[src/rtl/memref_pkg.sv]
// memref_pkg: shared latency, reader FSM states and FIFO entry layout
package memref_pkg;
  localparam int MEMREF_RD_LATENCY = 1;
  localparam int MEMREF_DATA_W = 32;
  typedef enum logic [1:0] {IDLE, ISSUE, DRAIN} reader_state_t;
  typedef struct packed {
    logic last;
    logic [MEMREF_DATA_W-1:0] data;
  } fifo_entry_t;
endpackage

[src/rtl/memref_reader_fifo.sv]
// memref_reader_fifo: synchronous FIFO with registered output and occupancy count
module memref_reader_fifo #(
  parameter int W = 33,
  parameter int DEPTH = 4,
  parameter int OW = $clog2(DEPTH + 1)
) (
  input  logic          clk,
  input  logic          rst,
  input  logic          push,
  input  logic [W-1:0]  din,
  input  logic          pop,
  output logic          valid,
  output logic [W-1:0]  dout,
  output logic [OW-1:0] occ
);
  localparam int PW = $clog2(DEPTH);
  logic [W-1:0] mem [DEPTH];
  logic [PW-1:0] wp, rp;
  assign valid = occ != '0;
  assign dout = valid ? mem[rp] : '0;
  always_ff @(posedge clk) begin
    if (rst) begin
      wp <= '0;
      rp <= '0;
      occ <= '0;
    end else begin
      if (push) begin
        mem[wp] <= din;
        wp <= wp == PW'(DEPTH - 1) ? '0 : wp + PW'(1);
      end
      if (pop) rp <= rp == PW'(DEPTH - 1) ? '0 : rp + PW'(1);
      occ <= occ + OW'(push) - OW'(pop);
    end
  end
endmodule

[src/rtl/memref_stream_reader.sv]
// memref_stream_reader: memref read initiator to valid/ready stream; MEMREF_READER_STRIDE_EN adds a stride port
module memref_stream_reader import memref_pkg::*; #(
  parameter int WIDTH = 32,
  parameter int SIZE = 64,
  parameter int ADDR_W = $clog2(SIZE),
  parameter int FIFO_DEPTH = 4
) (
  input  logic              clk,
  input  logic              rst,
  input  logic              t,
  input  logic [ADDR_W-1:0] base,
  input  logic [ADDR_W:0]   count,
`ifdef MEMREF_READER_STRIDE_EN
  input  logic [ADDR_W-1:0] stride,
`endif
  output logic              busy,
  output logic              done,
  output logic              mem_addr_en,
  output logic [ADDR_W-1:0] mem_addr_data,
  input  logic [WIDTH-1:0]  mem_rd_data,
  output logic              out_valid,
  input  logic              out_ready,
  output logic [WIDTH-1:0]  out_data,
  output logic              out_last
);
  localparam int OW = $clog2(FIFO_DEPTH + 1);
  localparam logic [ADDR_W:0] SZ = (ADDR_W + 1)'(SIZE);
  reader_state_t state;
  logic [ADDR_W-1:0] addr, stride_q, addr_next;
  logic [ADDR_W:0] cnt, idx, addr_sum;
  logic inflight, inflight_last, issue, is_last, pop;
  logic [OW-1:0] occ;
  logic [WIDTH:0] head;
`ifdef MEMREF_READER_STRIDE_EN
  always_ff @(posedge clk) stride_q <= rst ? '0 : (state == IDLE && t) ? stride : stride_q;
`else
  assign stride_q = ADDR_W'(1);
`endif
  // credit: FIFO slots must cover both stored words and the read still in flight
  assign issue = state == ISSUE && (int'(occ) + int'(inflight)) < FIFO_DEPTH;
  assign is_last = idx == cnt - (ADDR_W + 1)'(1);
  assign addr_sum = {1'b0, addr} + {1'b0, stride_q};
  assign addr_next = ADDR_W'(addr_sum >= SZ ? addr_sum - SZ : addr_sum);
  assign mem_addr_en = issue;
  assign mem_addr_data = issue ? addr : '0;
  assign pop = out_valid && out_ready;
  assign out_data = head[WIDTH-1:0];
  assign out_last = head[WIDTH];
  memref_reader_fifo #(.W(WIDTH + 1), .DEPTH(FIFO_DEPTH), .OW(OW)) u_fifo (
    .clk(clk), .rst(rst), .push(inflight), .din({inflight_last, mem_rd_data}),
    .pop(pop), .valid(out_valid), .dout(head), .occ(occ)
  );
  always_ff @(posedge clk) begin
    if (rst) begin
      state <= IDLE;
      busy <= 1'b0;
      done <= 1'b0;
      inflight <= 1'b0;
      inflight_last <= 1'b0;
      addr <= '0;
      cnt <= '0;
      idx <= '0;
    end else begin
      inflight <= issue;
      inflight_last <= issue && is_last;
      done <= 1'b0;
      case (state)
        IDLE: begin
          busy <= t;
          if (t) begin
            addr <= base;
            cnt <= count;
            idx <= '0;
            done <= count == '0;
            state <= count == '0 ? IDLE : ISSUE;
          end
        end
        ISSUE: if (issue) begin
          addr <= addr_next;
          idx <= idx + (ADDR_W + 1)'(1);
          if (is_last) state <= DRAIN;
        end
        default: if (pop && out_last) begin
          state <= IDLE;
          done <= 1'b1;
        end
      endcase
    end
  end
endmodule

[config.mk]
export PLATFORM = ihp-sg13g2
export DESIGN_NAME = memref_stream_reader
export DESIGN_NICKNAME = d
export VERILOG_FILES = /design/src/rtl/memref_pkg.sv /design/src/rtl/memref_reader_fifo.sv /design/src/rtl/memref_stream_reader.sv
export SDC_FILE = /design/constraint.sdc
export NUM_CORES = 1
export LEC_CHECK = 0
export ABC_AREA = 1
export BUFFER_PORTS_ARGS = -buffer_cell sg13g2_buf_2
export CAP_MARGIN = 20
export CORE_MARGIN = 20
export CORE_UTILIZATION = 25
export CTS_CLUSTER_DIAMETER = 80
export DETAILED_ROUTE_END_ITERATION = 8
export HOLD_SLACK_MARGIN = 0.05
export SYNTH_ARGS = -nofsm -noshare
export SYNTH_HDL_FRONTEND = slang
export SYNTH_SLANG_ARGS = --single-unit
export TNS_END_PERCENT = 5
[constraint.sdc]
create_clock -name clk -period 1.4 [get_ports clk]
set_input_delay 0.14 -clock clk [delete_from_list [all_inputs] [get_ports clk]]
set_output_delay 0.14 -clock clk [all_outputs]
set_load 0.005 [all_outputs]
[ihp-sg13g2_excerpts/config.mk]
# Excerpt of ihp-sg13g2/config.mk
# The design's config.mk overrides what is set with ?=.
export DONT_USE_CELLS += \
sg13g2_lgcp_1 \
sg13g2_sighold \
sg13g2_slgcp_1 \
sg13g2_dfrbp_2
export CORE_MARGIN ?= 17.5
export PLACE_DENSITY ?= 0.65
export MIN_ROUTING_LAYER    ?= Metal2
export MAX_ROUTING_LAYER    ?= Metal5
[ihp-sg13g2_excerpts/tech.lef]
# Excerpt of ihp-sg13g2/lef/sg13g2_tech.lef
LAYER Metal2
  TYPE ROUTING ;
  DIRECTION VERTICAL ;
  PITCH 0.48 ;
  WIDTH 0.20 ;
END Metal2
LAYER Metal3
  TYPE ROUTING ;
  DIRECTION HORIZONTAL ;
  PITCH 0.42 ;
  WIDTH 0.20 ;
END Metal3
LAYER Metal4
  TYPE ROUTING ;
  DIRECTION VERTICAL ;
  PITCH 0.48 ;
  WIDTH 0.20 ;
END Metal4
LAYER Metal5
  TYPE ROUTING ;
  DIRECTION HORIZONTAL ;
  PITCH 0.42 ;
  WIDTH 0.20 ;
END Metal5
# Excerpt of ihp-sg13g2/lef/sg13g2_stdcell.lef
SITE CoreSite
  CLASS CORE ;
  SIZE 0.48 BY 3.78 ;
END CoreSite
[ihp-sg13g2_excerpts/setRC.tcl]
# Excerpt of ihp-sg13g2/setRC.tcl
# Resistance in kohm and capacitance in pF, per um of wire. Final timing uses extracted values instead.
set_layer_rc -layer Metal2 -resistance 2.53519E-03 -capacitance 1.69121E-04
set_layer_rc -layer Metal3 -resistance 1.54329E-03 -capacitance 1.82832E-04
set_layer_rc -layer Metal4 -resistance 6.31424E-04 -capacitance 1.66454E-04
set_layer_rc -layer Metal5 -resistance 6.84051E-04 -capacitance 8.57431E-05
set_wire_rc -signal -resistance 2.07259E-03 -capacitance 1.73072E-04
set_wire_rc -clock -resistance 2.48603E-03 -capacitance 1.44812E-04
[ihp-sg13g2_excerpts/cells.lib]
/* An excerpt, not the whole library; the values are those that the flow read. Cells: for some kinds
   of gate, the type with the most total area after synthesis (run 1). Some cells of the worst setup
   path after synthesis (run 1) are included. Some of that path's arcs have their delay table, in
   full. The other tables are samples, cut to their first index points. Everything else is left out.
   */
/* ihp-sg13g2/lib/sg13g2_stdcell_typ_1p20V_25C.lib */
library (sg13g2_stdcell_typ_1p20V_25C) {
  delay_model : table_lookup;
  capacitive_load_unit (1,pf);
  leakage_power_unit : "1pW";
  time_unit : "1ns";
  voltage_unit : "1V";
  input_threshold_pct_fall : 50;
  input_threshold_pct_rise : 50;
  nom_temperature : 25;
  nom_voltage : 1.2;
  output_threshold_pct_fall : 50;
  output_threshold_pct_rise : 50;
  slew_lower_threshold_pct_fall : 20;
  slew_lower_threshold_pct_rise : 20;
  slew_upper_threshold_pct_fall : 80;
  slew_upper_threshold_pct_rise : 80;
  operating_conditions (sg13g2_stdcell_typ_1p20V_25C) {
    process : 1;
    temperature : 25;
    voltage : 1.2;
  }
  lu_table_template (TIMING_DELAY_7x7ds1) {
    variable_1 : input_net_transition;
    variable_2 : total_output_net_capacitance;
  }
  power_lut_template (passive_POWER_7x1ds1) {
    variable_1 : input_transition_time;
  }
  cell (sg13g2_a21oi_1) {
    area : 9.072;
    cell_leakage_power : 114.477;
    pin (Y) {
      direction : "output";
      function : "!((A1*A2)+B1)";
    }
    pin (A1) {
      direction : "input";
      capacitance : 0.00301392;
      rise_capacitance : 0.00298592;
      fall_capacitance : 0.00304192;
    }
    pin (A2) {
      direction : "input";
      capacitance : 0.00304949;
      rise_capacitance : 0.00309582;
      fall_capacitance : 0.00300316;
    }
    pin (B1) {
      direction : "input";
      capacitance : 0.00287829;
      rise_capacitance : 0.0029488;
      fall_capacitance : 0.00280779;
    }
  }
  cell (sg13g2_buf_4) {
    area : 14.5152;
    pin (X) {
      direction : "output";
      function : "A";
      timing () {
        related_pin : "A";
        timing_sense : positive_unate;
        timing_type : combinational;
        cell_fall (TIMING_DELAY_7x7ds1) {
          index_1 ("0.0186, 0.0966, 0.174, 0.3294, 0.6408, 1.263, 2.5074");
          index_2 ("0.001, 0.0936, 0.156, 0.2592, 0.432, 0.72, 1.2");
          values ( \
            "0.0624446, 0.126646, 0.162059, 0.219971, 0.3164, 0.47678, 0.744084", \
            "0.0998451, 0.165055, 0.200625, 0.258456, 0.354944, 0.515315, 0.782426", \
            "0.124525, 0.191821, 0.227359, 0.285247, 0.381483, 0.541902, 0.809068", \
            "0.159644, 0.231784, 0.267445, 0.325087, 0.421314, 0.581694, 0.848629", \
            "0.206049, 0.287523, 0.324136, 0.381138, 0.476863, 0.636349, 0.903047", \
            "0.260422, 0.356317, 0.393672, 0.451581, 0.546171, 0.704788, 0.970741", \
            "0.316414, 0.433542, 0.476436, 0.536923, 0.632485, 0.792146, 1.05667" \
          );
        }
      }
    }
    pin (A) {
      direction : "input";
      capacitance : 0.00370215;
      rise_capacitance : 0.0038592;
      fall_capacitance : 0.00354511;
    }
  }
  cell (sg13g2_dfrbpq_1) {
    area : 48.9888;
    cell_leakage_power : 510.516;
    pin (Q) {
      direction : "output";
      function : "IQ";
    }
    pin (CLK) {
      direction : "input";
      capacitance : 0.00276968;
      rise_capacitance : 0.00296935;
      fall_capacitance : 0.00253673;
      internal_power () {
        rise_power (passive_POWER_7x1ds1) {
          index_1 ("0.0186, 0.0966, 0.174");
          values ( \
            "0.0110468, 0.0106605, 0.0106869" \
          );
        }
      }
    }
    pin (D) {
      direction : "input";
      capacitance : 0.00141962;
      rise_capacitance : 0.00140953;
      fall_capacitance : 0.00142972;
    }
    pin (RESET_B) {
      direction : "input";
      capacitance : 0.00508666;
      rise_capacitance : 0.00509659;
      fall_capacitance : 0.00507838;
    }
    ff (IQ,IQN) {
      clear : "RESET_B'";
      clocked_on : "CLK";
      next_state : "D";
    }
  }
  cell (sg13g2_nand2_1) {
    area : 7.2576;
    cell_leakage_power : 81.2456;
    pin (Y) {
      direction : "output";
      function : "!(A*B)";
    }
    pin (A) {
      direction : "input";
      capacitance : 0.00288593;
      rise_capacitance : 0.00292764;
      fall_capacitance : 0.00284422;
    }
    pin (B) {
      direction : "input";
      capacitance : 0.00297812;
      rise_capacitance : 0.00309603;
      fall_capacitance : 0.0028602;
    }
  }
  cell (sg13g2_nand3_1) {
    area : 9.072;
    pin (Y) {
      direction : "output";
      function : "!(A*B*C)";
      timing () {
        related_pin : "C";
        timing_sense : negative_unate;
        timing_type : combinational;
        cell_fall (TIMING_DELAY_7x7ds1) {
          index_1 ("0.0186, 0.0966, 0.174, 0.3294, 0.6408, 1.263, 2.5074");
          index_2 ("0.001, 0.0234, 0.039, 0.0648, 0.108, 0.18, 0.3");
          values ( \
            "0.0571511, 0.192513, 0.285443, 0.439264, 0.696317, 1.12471, 1.839", \
            "0.0828929, 0.223763, 0.317191, 0.471129, 0.728545, 1.15743, 1.87152", \
            "0.099889, 0.250183, 0.344842, 0.499122, 0.756678, 1.18554, 1.8998", \
            "0.123249, 0.295429, 0.395541, 0.55316, 0.811579, 1.24064, 1.95658", \
            "0.153729, 0.37037, 0.482429, 0.65214, 0.919915, 1.35218, 2.06685", \
            "0.191117, 0.4857, 0.621321, 0.817591, 1.11162, 1.56554, 2.29138", \
            "0.248953, 0.650458, 0.832689, 1.07665, 1.42319, 1.93123, 2.70611" \
          );
        }
      }
    }
    pin (A) {
      direction : "input";
      capacitance : 0.00287977;
      rise_capacitance : 0.00291574;
      fall_capacitance : 0.0028438;
    }
    pin (B) {
      direction : "input";
      capacitance : 0.00300949;
      rise_capacitance : 0.00311491;
      fall_capacitance : 0.00290407;
    }
    pin (C) {
      direction : "input";
      capacitance : 0.00297917;
      rise_capacitance : 0.00310025;
      fall_capacitance : 0.00285809;
    }
  }
  cell (sg13g2_o21ai_1) {
    area : 9.072;
    cell_leakage_power : 126.64;
    pin (Y) {
      direction : "output";
      function : "!((A1+A2)*B1)";
      timing () {
        related_pin : "A2";
        timing_sense : negative_unate;
        timing_type : combinational;
        cell_rise (TIMING_DELAY_7x7ds1) {
          index_1 ("0.0186, 0.0966, 0.174, 0.3294, 0.6408, 1.263, 2.5074");
          index_2 ("0.001, 0.0234, 0.039, 0.0648, 0.108, 0.18, 0.3");
          values ( \
            "0.0584838, 0.216364, 0.323736, 0.501108, 0.797254, 1.29094, 2.11355", \
            "0.0878974, 0.251992, 0.359716, 0.537206, 0.834034, 1.32767, 2.1505", \
            "0.108542, 0.286795, 0.394957, 0.572486, 0.869307, 1.3633, 2.186", \
            "0.138326, 0.351492, 0.466028, 0.646014, 0.942668, 1.43697, 2.25916", \
            "0.182284, 0.454787, 0.590403, 0.787454, 1.09313, 1.58775, 2.4096", \
            "0.246029, 0.602823, 0.773941, 1.01491, 1.36082, 1.8818, 2.7062", \
            "0.341258, 0.812032, 1.03885, 1.34698, 1.78162, 2.39048, 3.28783" \
          );
        }
      }
    }
    pin (A1) {
      direction : "input";
      capacitance : 0.00337155;
      rise_capacitance : 0.00346418;
      fall_capacitance : 0.00327892;
    }
    pin (A2) {
      direction : "input";
      capacitance : 0.0033406;
      rise_capacitance : 0.00352754;
      fall_capacitance : 0.00315366;
    }
    pin (B1) {
      direction : "input";
      capacitance : 0.00320963;
      rise_capacitance : 0.00329962;
      fall_capacitance : 0.00311964;
    }
  }
}
## After elaboration in Yosys (flattened, before gate mapping)

Memories as Yosys holds them, arrays and structs flattened. A register that Yosys moved wholly into a read port is not among the register bits.
Cells that the tools add are included.

- Input port bits: 49
- Memories: 1
- Flip-flop bits (word level): 33
- Memory bits (writable): 132
- Memory bits (read-only): 0
- Latch bits: 0

Memories:

| memory | words | bits a word | read ports | clocked after memory_dff | wr ports | line | RTL |
|---|---|---|---|---|---|---|---|
| u_fifo.mem | 4 | 33 | 1 | 1 | 1 | memref_reader_fifo.sv:17 | `logic [W-1:0] mem [DEPTH];` |

- Shift operators: 0
- Bitwise logic cells: 0
- $lt $le $gt $ge: 2
- Divide/modulo/power cells: 0
- Reductions and logical operators: 12
- Add/sub/neg operators: 9
- Multiplexer cells: 25
- Multipliers: 0
- Equality and inequality tests: 7

Operators by type and width:

| kind | count |
|---|---|
| two-way mux 33 bit | 1 |
| two-way mux 6 bit | 4 |
| two-way mux 2 bit | 8 |
| two-way mux 7 bit | 2 |
| case mux 7 bit (2 select lines) | 1 |
| case mux 6 bit (2 select lines) | 1 |
| adder 6 x 1 -> 7 bit, second input constant | 1 |
| adder 7 x 1 -> 7 bit, second input constant | 1 |
| equality test 7 bit | 1 |
| greater-or-equal comparator 7 bit, second input constant | 1 |
| logical NOT 7 bit | 1 |
| subtractor 7 x 1 -> 7 bit, second input constant | 1 |
| two-way mux 1 bit | 6 |
| inequality test 2 bit, second input constant | 3 |
| nonzero test 3 bit | 2 |
| subtractor 6 x 1 -> 6 bit, second input constant | 1 |
| adder 2 x 1 -> 2 bit, second input constant | 2 |
| adder 3 x 1 -> 4 bit | 1 |
| equality test 2 bit, second input constant | 2 |
| logical AND 1 bit | 4 |
| less-than comparator 4 x 3 -> 1 bit, second input constant | 1 |
| case mux 2 bit (2 select lines) | 1 |
| AND reduction 4 bit | 1 |
| adder 3 x 1 -> 3 bit | 1 |
| other kinds (7) | 7 |

## Depth between registers and ports, before layout

Gate-level depths: netlist (run 1).

- Word-level depth: 5
- Gate-level depth with buffers: 12
- Gate-level depth less buffers: 12

## Cells and area by module

From an unflattened synthesis (run 1), not the netlist that was laid out.

- Cell total of the unflattened synthesis: 967
- Area total of the unflattened synthesis: 15242.7 um2

By module, submodules not included:

| module | cells an instance | instances | area each (um2) |
|---|---|---|---|
| memref_reader_fifo | 766 | 1 | 12483.1 |
| memref_stream_reader | 201 | 1 | 2759.6 |

## Least setup slack after synthesis (run 1)

No wires, ideal clock.

- Path type: register -> register
- From: register state[0]
- To: register cnt[2]
- Required time: 1.275 ns
- Path buffers: 3
- Clock period less this slack: 1.241 ns
- Setup slack: 0.159 ns
- Library setup time: 0.125 ns
- Stages on the path, launching flop included: 13
- Arrival time: 1.116 ns
- Cell sequence: dfrbpq_1 buf_8 inv_4 nor2_2 nand3_1 buf_4 a21oi_2 nand2_2 nor2_2 inv_4 buf_8 o21ai_1 a21oi_1

- Cells in the longest elaborated chain, start to end: 2

Ends and longest elaborated chain:

| element | line | RTL |
|---|---|---|
| start: declaration | memref_stream_reader.sv:28 | `reader_state_t state;` |
| start signal: assignment | memref_stream_reader.sv:75 | `state <= count == '0 ? IDLE : ISSUE;` |
| logical NOT 2 bit | memref_stream_reader.sv:67 | `case (state)` |
| AND reduction 2 bit (no source line) | - |  |
| end signal: assignment | memref_stream_reader.sv:72 | `cnt <= count;` |
| end: declaration | memref_stream_reader.sv:30 | `logic [ADDR_W:0] cnt, idx, addr_sum;` |

No other way between the ends.
A chain may end at the register's enable or synchronous reset.

## Cells and area after synthesis (run 1), for the excerpt's cell types

Instances and area:

| cell | count | area of all instances (um2) |
|---|---|---|
| dfrbpq_1 | 167 | 8181.1 |
| o21ai_1 | 184 | 1669.2 |
| nand2_1 | 168 | 1219.3 |
| a21oi_1 | 87 | 789.3 |
| nand3_1 | 45 | 408.2 |
| buf_4 | 1 | 14.5 |
| types not in the excerpt (23) | 322 | 2473.0 |
| all cells | 974 | 14754.7 |

## Slew, load and delay along the worst setup path after synthesis (run 1)

No wires, ideal clock.

- Path type: register -> register
- Clock arrival at the launching flip-flop: 0.0000 ns

Arc by arc:

| cell | timing arc | edges | input transition (ns) | output load (pF) | cell delay (ns) |
|---|---|---|---|---|---|
| dfrbpq_1 | CLK to Q | rise to rise | 0.0000 | 0.0087 | 0.1698 |
| buf_8 | A to X | rise to rise | 0.0467 | 0.0323 | 0.0818 |
| inv_4 | A to Y | rise to fall | 0.0307 | 0.0175 | 0.0295 |
| nor2_2 | B to Y | fall to rise | 0.0216 | 0.0213 | 0.0941 |
| nand3_1 | C to Y | rise to fall | 0.1066 | 0.0036 | 0.1012 |
| buf_4 | A to X | fall to fall | 0.0600 | 0.0286 | 0.1016 |
| a21oi_2 | A1 to Y | fall to rise | 0.0376 | 0.0088 | 0.0721 |
| nand2_2 | A to Y | rise to fall | 0.0647 | 0.0136 | 0.0712 |
| nor2_2 | B to Y | fall to rise | 0.0594 | 0.0330 | 0.1453 |
| inv_4 | A to Y | rise to fall | 0.1540 | 0.0147 | 0.0534 |
| buf_8 | A to X | fall to fall | 0.0385 | 0.0306 | 0.0830 |
| o21ai_1 | A2 to Y | fall to rise | 0.0276 | 0.0030 | 0.0757 |
| a21oi_1 | B1 to Y | rise to fall | 0.0673 | 0.0014 | 0.0372 |

- Arrival time: 1.1159 ns
- Required time: 1.2747 ns
- Setup slack: 0.1588 ns

==> flow_metrics.env, run 1 <==
export IMPL_nFillCells=3741
export IMPL_clkPwrFrac_pct=28.6
export IMPL_switching_share_pct=23.6
export IMPL_cts_tree="built"
export IMPL_min_period_ps=1360
export IMPL_dieArea_mm2=0.0801
export IMPL_synth_comb_area_leader="simple AND/OR/NAND/NOR gates"
export IMPL_drtIter0Drc=254
export IMPL_skew_ps=7.39
export IMPL_final_setup_viol_count=0
export IMPL_synth_top_cell_area_share_pct=55.4
export IMPL_worstPathArrival_ps=1220
export IMPL_ir_drop_uv=8120
export IMPL_yosysSeqAreaShare_pct=55.4
export IMPL_grt_max_degree=17
export IMPL_fmax_mhz=736
export IMPL_violations="max-fanout violations"
export IMPL_grt_antenna_before_repair=0
export IMPL_min_period_over_period_pct=97.1
export IMPL_p_int_mw=13.4
export IMPL_seqPwrFrac_pct=46.9
export IMPL_synthMuxAreaShare_pct=0
export IMPL_core_mm2=0.0577
export IMPL_drv_fanout=1
export IMPL_end_kind="output pin"
export IMPL_cts_num_sinks=167
export IMPL_hold_class="in2reg"
export IMPL_synth_seq_cells=167
export IMPL_via_per_inst=5.18
export IMPL_finalPower_mw=17.6
export IMPL_postLayoutCellArea_mm2=0.0201
export IMPL_synthSimpleGateAreaFrac_pct=19.1
export IMPL_final_cell_mix="o21ai_1, nand2_1, tiehi, dfrbpq_1, inv_1"
export IMPL_nets=1413
export IMPL_netlist_area_mm2=0.0148
export IMPL_synthXorXnorAreaFrac_pct=0.787
export IMPL_grt_overflow=0
export IMPL_cts_buffer_depth=3
export IMPL_drtAntennaViolNets=0
export IMPL_rows=63
export IMPL_yosysWarnings=1
export IMPL_placed_area_mm2=0.0171
export IMPL_firstDrtPassIters=4
export IMPL_synth_top_cell_by_area="dfrbpq_1"
export IMPL_routedWlPerCell_um=22.3
export IMPL_grt_setup_unrepaired="true"
export IMPL_crit_path_start_kind="flip-flop"
export IMPL_multi_input_comb_area_mm2=0.00559
export IMPL_path_clk_slew_ps=30
export IMPL_cp_required_ps=1260
export IMPL_cts_inserted_buffers=49
export IMPL_final_common_cell="o21ai_1"
export IMPL_netlist_instances=974
export IMPL_routed_wl_mm=30.6
export IMPL_tightestPinTransition_ps=272
export IMPL_die_y_um=283
export IMPL_clockRootBuffer="buf_8"
export IMPL_initial_utilization_pct=25.6
export IMPL_p_leak_nw=2470
export IMPL_pwr_share_comb_pct=24.5
export IMPL_status="complete, but fails checks"
export IMPL_layout_area_seq_mm2=0.00819
export IMPL_hold_viol=0
export IMPL_vias=7089
export IMPL_syn_mean_instance_area_um2=15.1
export IMPL_fp_dieW_um=283
export IMPL_yosys_top_cells_area="dfrbpq_1, o21ai_1, nand2_1, a21oi_1, nand2b_1"
export IMPL_grt_pass1_wl_mm=47.9
export IMPL_power_switching_mw=4.16
export IMPL_pin_count=92
export IMPL_synth_compound_area_share_pct=17.1
export IMPL_drv_cap=0
export IMPL_htree_levels=5
export IMPL_grtUsageTotal_pct=5.05
export IMPL_area_growth_synth_to_final_pct=36.2
export IMPL_nWellTaps=0
export IMPL_cp_max_fo=8
export IMPL_drcViolationCount=0
export IMPL_synth_cell_types=29
export IMPL_maxSlewViolCount=0
export IMPL_drive_gt1_share_pct=16.3
export IMPL_crit_type="reg2out"
export IMPL_port_buffers=91
export IMPL_grt_pass1_vias=7452
export IMPL_p_per_area_mw_per_mm2=875
export IMPL_antenna_cells=0
export IMPL_clk_latency_ps=370
export IMPL_slew_headroom_pct=89.2
export IMPL_gp_congestion=0.506
export IMPL_dpl_hpwl_mm=22.6
power groups by stage:
stage | clock [mW] | sequential, mW | combinational, mW
final | 5.02 | 8.25 | 4.31
after global routing | 5.33 | 8.32 | 4.83
after CTS | 5.13 | 8.25 | 3.95
after detailed placement | 0 | 8.29 | 3.58
after global placement | 0 | 8.27 | 3.52
after floorplan | 0 | 8.17 | 2.33
cell families after synthesis:
group,Yosys count
AND/OR/NAND/NOR,351
AO/OA/AOI/OAI,276
buffers and inverters,171
flip-flops,167
XOR/XNOR,8
other,1
timing repair:
action / CTS / global route
hold endpoints to repair: 141 / 0
hold buffers: 44 / 0
setup buffers: 2 / 4
pin swaps: 8 / 19
endpoints found under the setup margin: 39 / 57
resized for setup: 61 / 52
synth_stat cells (all sizes together):
cell / instances
a21o: 1
a21oi: 88
a221oi: 2
a22oi: 1
and2: 2
and3: 1
buf: 63
dfrbpq: 167
inv: 108
nand2: 169
nand2b: 65
nand3: 45
nand4: 1
nor2: 44
nor2b: 10
nor3: 8
nor4: 6
o21ai: 184
tiehi: 1
xnor2: 5
xor2: 3
path summary, 6_finish.rpt:
kind / depth (start not counted) / from / slack (ps) / end
setup / recovery: 8 / flip-flop / 40 / out_data[17]
hold / removal: 5 / base[2] / 90 / addr[2]
setup reg to reg: 9 / state[0] / 130 / cnt[2]
hold reg to reg: 2 / u_fifo.mem[2][11] / 290 / u_fifo.mem[2][11]
critical path, stage by stage, from the launching register on:
cell and delay (ps):
dfrbpq_2 220, inv_4 50, buf_16 90, buf_16 80
buf_8 80, nand2b_1 40, nand3_1 100, a21oi_1 100
buf_2 90
flip-flops by register name, indices dropped and copies added, names as in the netlist, named ones only:
register / flops
addr: 6
state: 2
done: 1
inflight: 1
inflight_last: 1
u_fifo.rp: 2
u_fifo.mem: 132
busy: 1
u_fifo.occ: 3
u_fifo.wp: 2
idx: 7
cnt: 7
layout make-up:
class                   instances  area share, %
flip-flops and latches        167           40.8
clock buffers                  49           7.49
repair buffers                236           14.7
inverters                     108           3.02
multi-input cells             635           27.8
tie cells                     167           6.03
clock inverters                 7          0.190
stage by stage:
stage          setup WS, ps  util [%]  TNS, ps  instances  hold WS, ps
2_1_floorplan           159         -        0       1140          239
3_3_place_gp            148      29.6        0       1262          276
3_5_place_dp           60.5      29.6        0       1263          279
4_1_cts               -13.4      34.0    -62.3       1365         64.1
5_1_grt               -74.7      34.8    -1040       1369         72.6
6_report               40.6      34.8        0       1369         90.6
routing by layer:
| layer | routed length [um] | GRT usage (%) | up-vias |
|---|---|---|---|
| Metal5 | 0 | 0 | - |
| Metal4 | 104 | 0 | 0 |
| Metal3 | 13000 | 8.06 | 38 |
| Metal2 | 17400 | 12.6 | 3134 |
| Metal1 | - | - | 3917 |
Note: power is estimated with default switching activity, not from simulation.
==> run 2: changes to the inputs <==
--- a/config.mk
+++ b/config.mk
@@ -15,5 +15,6 @@
 export HOLD_SLACK_MARGIN = 0.05
 export SYNTH_ARGS = -nofsm -noshare
 export SYNTH_HDL_FRONTEND = slang
+export SYNTH_HIERARCHICAL = 1
 export SYNTH_SLANG_ARGS = --single-unit
 export TNS_END_PERCENT = 5
==> run 2 against run 1 <==
The run ends with max-fanout violations, negative setup slack unresolved. Register-to-register slack about the same. Non-clock buffer count grew 17. Global-route usage down 0.14 points. Clock-buffer cell count unchanged. Sequential share of layout area decreased by 0.53 points. Critical path depth shrank 1. Clock power hardly changed. Critical path type unchanged. Critical endpoint is now out_data[9].
==> flow_metrics.env, run 2 <==
export IMPL_status="complete, but fails checks"
export IMPL_violations="max-fanout violations, negative setup slack"
export IMPL_grt_pass1_vias=7611
export IMPL_yosysWarnings=4
export IMPL_worstPathArrival_ps=1270
export IMPL_dieArea_mm2=0.0823
export IMPL_fmax_mhz=707
export IMPL_gp_congestion=0.503
export IMPL_fp_dieW_um=287
export IMPL_yosys_top_cells_area="dfrbpq_1, o21ai_1, nand2_1, nand2b_1, inv_1"
export IMPL_routedWlPerCell_um=21.9
export IMPL_area_growth_synth_to_final_pct=33.5
export IMPL_grt_max_degree=17
export IMPL_hold_class="in2reg"
export IMPL_die_y_um=287
export IMPL_worst_path_most_repeated_cell="buf_8"
export IMPL_min_period_ps=1410
export IMPL_nWellTaps=0
export IMPL_drv_fanout=1
export IMPL_vias=7126
export IMPL_setup_slack_ps=-14.8
export IMPL_grt_pass1_wl_mm=47.3
export IMPL_synth_ff_type="dfrbpq_1"
export IMPL_cp_top_family="buffers and inverters"
export IMPL_rows=64
export IMPL_ir_drop_uv=12400
export IMPL_grt_overflow=0
export IMPL_p_leak_nw=2580
export IMPL_yosysSeqAreaShare_pct=53.7
export IMPL_min_period_over_period_pct=101
export IMPL_drtIter0Drc=191
export IMPL_drtAntennaViolNets=0
export IMPL_yosysMostFrequentCell="o21ai_1"
export IMPL_synth_top_cell_area_share_pct=53.7
export IMPL_crit_type="reg2out"
export IMPL_synth_top_cell_by_area="dfrbpq_1"
export IMPL_skew_ps=14.0
export IMPL_cp_max_fo=8
export IMPL_drive_gt1_share_pct=18.7
export IMPL_clockRootBuffer="buf_8"
export IMPL_drcViolationCount=0
export IMPL_end_kind="output pin"
export IMPL_routed_wl_mm=30.2
export IMPL_final_setup_viol_count=1
export IMPL_drv_cap=0
export IMPL_synth_seq_cells=167
export IMPL_grtUsageTotal_pct=4.92
export IMPL_netlist_instances=967
export IMPL_critPathBufInv=4
export IMPL_firstDrtPassIters=4
export IMPL_clk_latency_ps=380
export IMPL_critical_path_endpoint="out_data[9]"
export IMPL_timing_rr_end="state[0]"
export IMPL_r2r_worst_path_cells=9
export IMPL_cp_required_ps=1260
export IMPL_top_register="u_fifo/mem"
export IMPL_crit_chain="buf_8 -> buf_8 -> buf_8 -> o21ai_1 -> a21o_1 -> a21oi_2 -> buf_2"
export IMPL_syn_mean_instance_area_um2=15.8
export IMPL_htree_levels=5
export IMPL_r2r_setup_slack_ps=120
export IMPL_hold_viol=0
export IMPL_tns_ps=-14.8
export IMPL_core_mm2=0.0597
export IMPL_cp_slowest_stage_delay_ps=270
export IMPL_maxSlewViolCount=0
export IMPL_slew_headroom_pct=87.7
export IMPL_grt_setup_unrepaired="true"
export IMPL_synth_cell_types=31
export IMPL_synth_top_cells_by_count="o21ai_1, dfrbpq_1, nand2_1, inv_1, nand2b_1"
export IMPL_netlist_area_mm2=0.0152
export IMPL_post_route_util_pct=34.1
export IMPL_path_clk_slew_ps=20
export IMPL_final_common_cell="o21ai_1"
export IMPL_reg_top3="u_fifo/mem: 132 flops, cnt: 7 flops, idx: 7 flops"
export IMPL_worst_path_stages=7
export IMPL_port_buffers=91
export IMPL_cts_buffer_depth=3
export IMPL_cts_tree="built"
export IMPL_cts_num_sinks=167
export IMPL_tightestPinTransition_ps=309
export IMPL_final_cell_mix="o21ai_1, tiehi, dfrbpq_1, nand2_1, buf_2"
export IMPL_grt_antenna_before_repair=0
export IMPL_p_per_area_mw_per_mm2=844
export IMPL_antenna_cells=0
export IMPL_cts_inserted_buffers=49
export IMPL_via_per_inst=5.16
export IMPL_pin_count=92
export IMPL_crit_path_start_kind="flip-flop"
export IMPL_largest_register_ffs=132
export IMPL_nets=1424
export IMPL_slowest_stage="dfrbpq_2"
export IMPL_dpl_hpwl_mm=22.6
export IMPL_initial_utilization_pct=25.5
==> run 2: changes by cell type after synthesis, moves of 5 or more <==
cell | previous run | this run
nor2_1 | 42 | 33
nand3_1 | 45 | 40
nand2b_1 | 65 | 70
nand2_1 | 168 | 161
buf_8 | 2 | 17
buf_4 | 1 | 9
buf_2 | 1 | 26
a21oi_1 | 87 | 59
buf_1 | 59 | 9
a21o_1 | 1 | 34
==> run 2: repair_timing <==
item | in CTS | in global routing
cloned | 0 | 0
hold buffers | 46 | 0
gates resized for setup | 74 | 51
hold endpoints to repair | 145 | 0
pin swaps | 5 | 25
endpoints found under the setup margin | 39 | 42
setup buffers | 10 | 3
==> run 2: through the flow <==
stage / hold slack, ps / setup slack, ps / power [mW] / std cells / cell area [um^2]
after floorplan: 239 / 108 / 10.0 / 1132 / 16400
after global placement: 274 / 131 / 11.3 / 1265 / 17300
after detailed placement: 279 / 119 / 11.3 / 1265 / 17300
after CTS: 120 / -26.7 / 16.9 / 1377 / 20000
after global routing: 98.1 / -94.1 / 18.0 / 1380 / 20400
final: 85.2 / -14.8 / 17.2 / 1380 / 20400
==> run 2: per-layer routing <==
| layer | part of all wire, % | track usage [%] | routed length, um | vias to the layer above |
|---|---|---|---|---|
| Metal1 | - | - | - | 3934 |
| Metal2 | 51 | 10.9 | 15400 | 3159 |
| Metal3 | 49 | 8.93 | 14700 | 33 |
| Metal4 | 0.34 | 0 | 103 | 0 |
| Metal5 | 0 | 0 | 0 | - |
==> run 2: cell families after synthesis <==
logic type / synth area share, %
AND/OR/NAND/NOR: 18.5
flip-flops: 53.7
other: 0.0952
XOR/XNOR: 0.952
buffers and inverters: 9.30
AO/OA/AOI/OAI: 17.5
==> run 2: worst min-delay path, cell delays in order <==
cell,delay (ps)
buf_2,60
nand2_1,60
inv_2,80
a21oi_1,70
==> run 2: area by class of cell <==
type / count / area (um^2)
flip-flops and latches: 167 / 8190
inverters: 106 / 595
multi-input cells: 631 / 5760
clock buffers: 49 / 1500
repair buffers: 253 / 3050
tie cells: 167 / 1210
fillers: 3895 / 39300
clock inverters: 7 / 38.1
==> run 2: worst min-delay path by stage <==
stage | startpoint | to | slack (ps) | cells past startpoint
after global placement | u_fifo/mem[1][16] | u_fifo/mem[1][16] | 270 | 2
after detailed placement | u_fifo/mem[0][1] | u_fifo/mem[0][1] | 280 | 2
final | out_ready | u_fifo/rp[0] | 90 | 4
after floorplan | mem_rd_data[0] | u_fifo/mem[3][0] | 240 | 2
after CTS | out_ready | u_fifo/rp[0] | 120 | 4
after global routing | out_ready | u_fifo/rp[0] | 100 | 4
==> run 2: power by group <==
group / internal (mW) / switching, mW / total [mW]
clock network: 3.40 / 1.61 / 5.02
logic: 2.08 / 1.99 / 4.07
registers: 7.75 / 0.327 / 8.08
total: 13.2 / 3.93 / 17.2
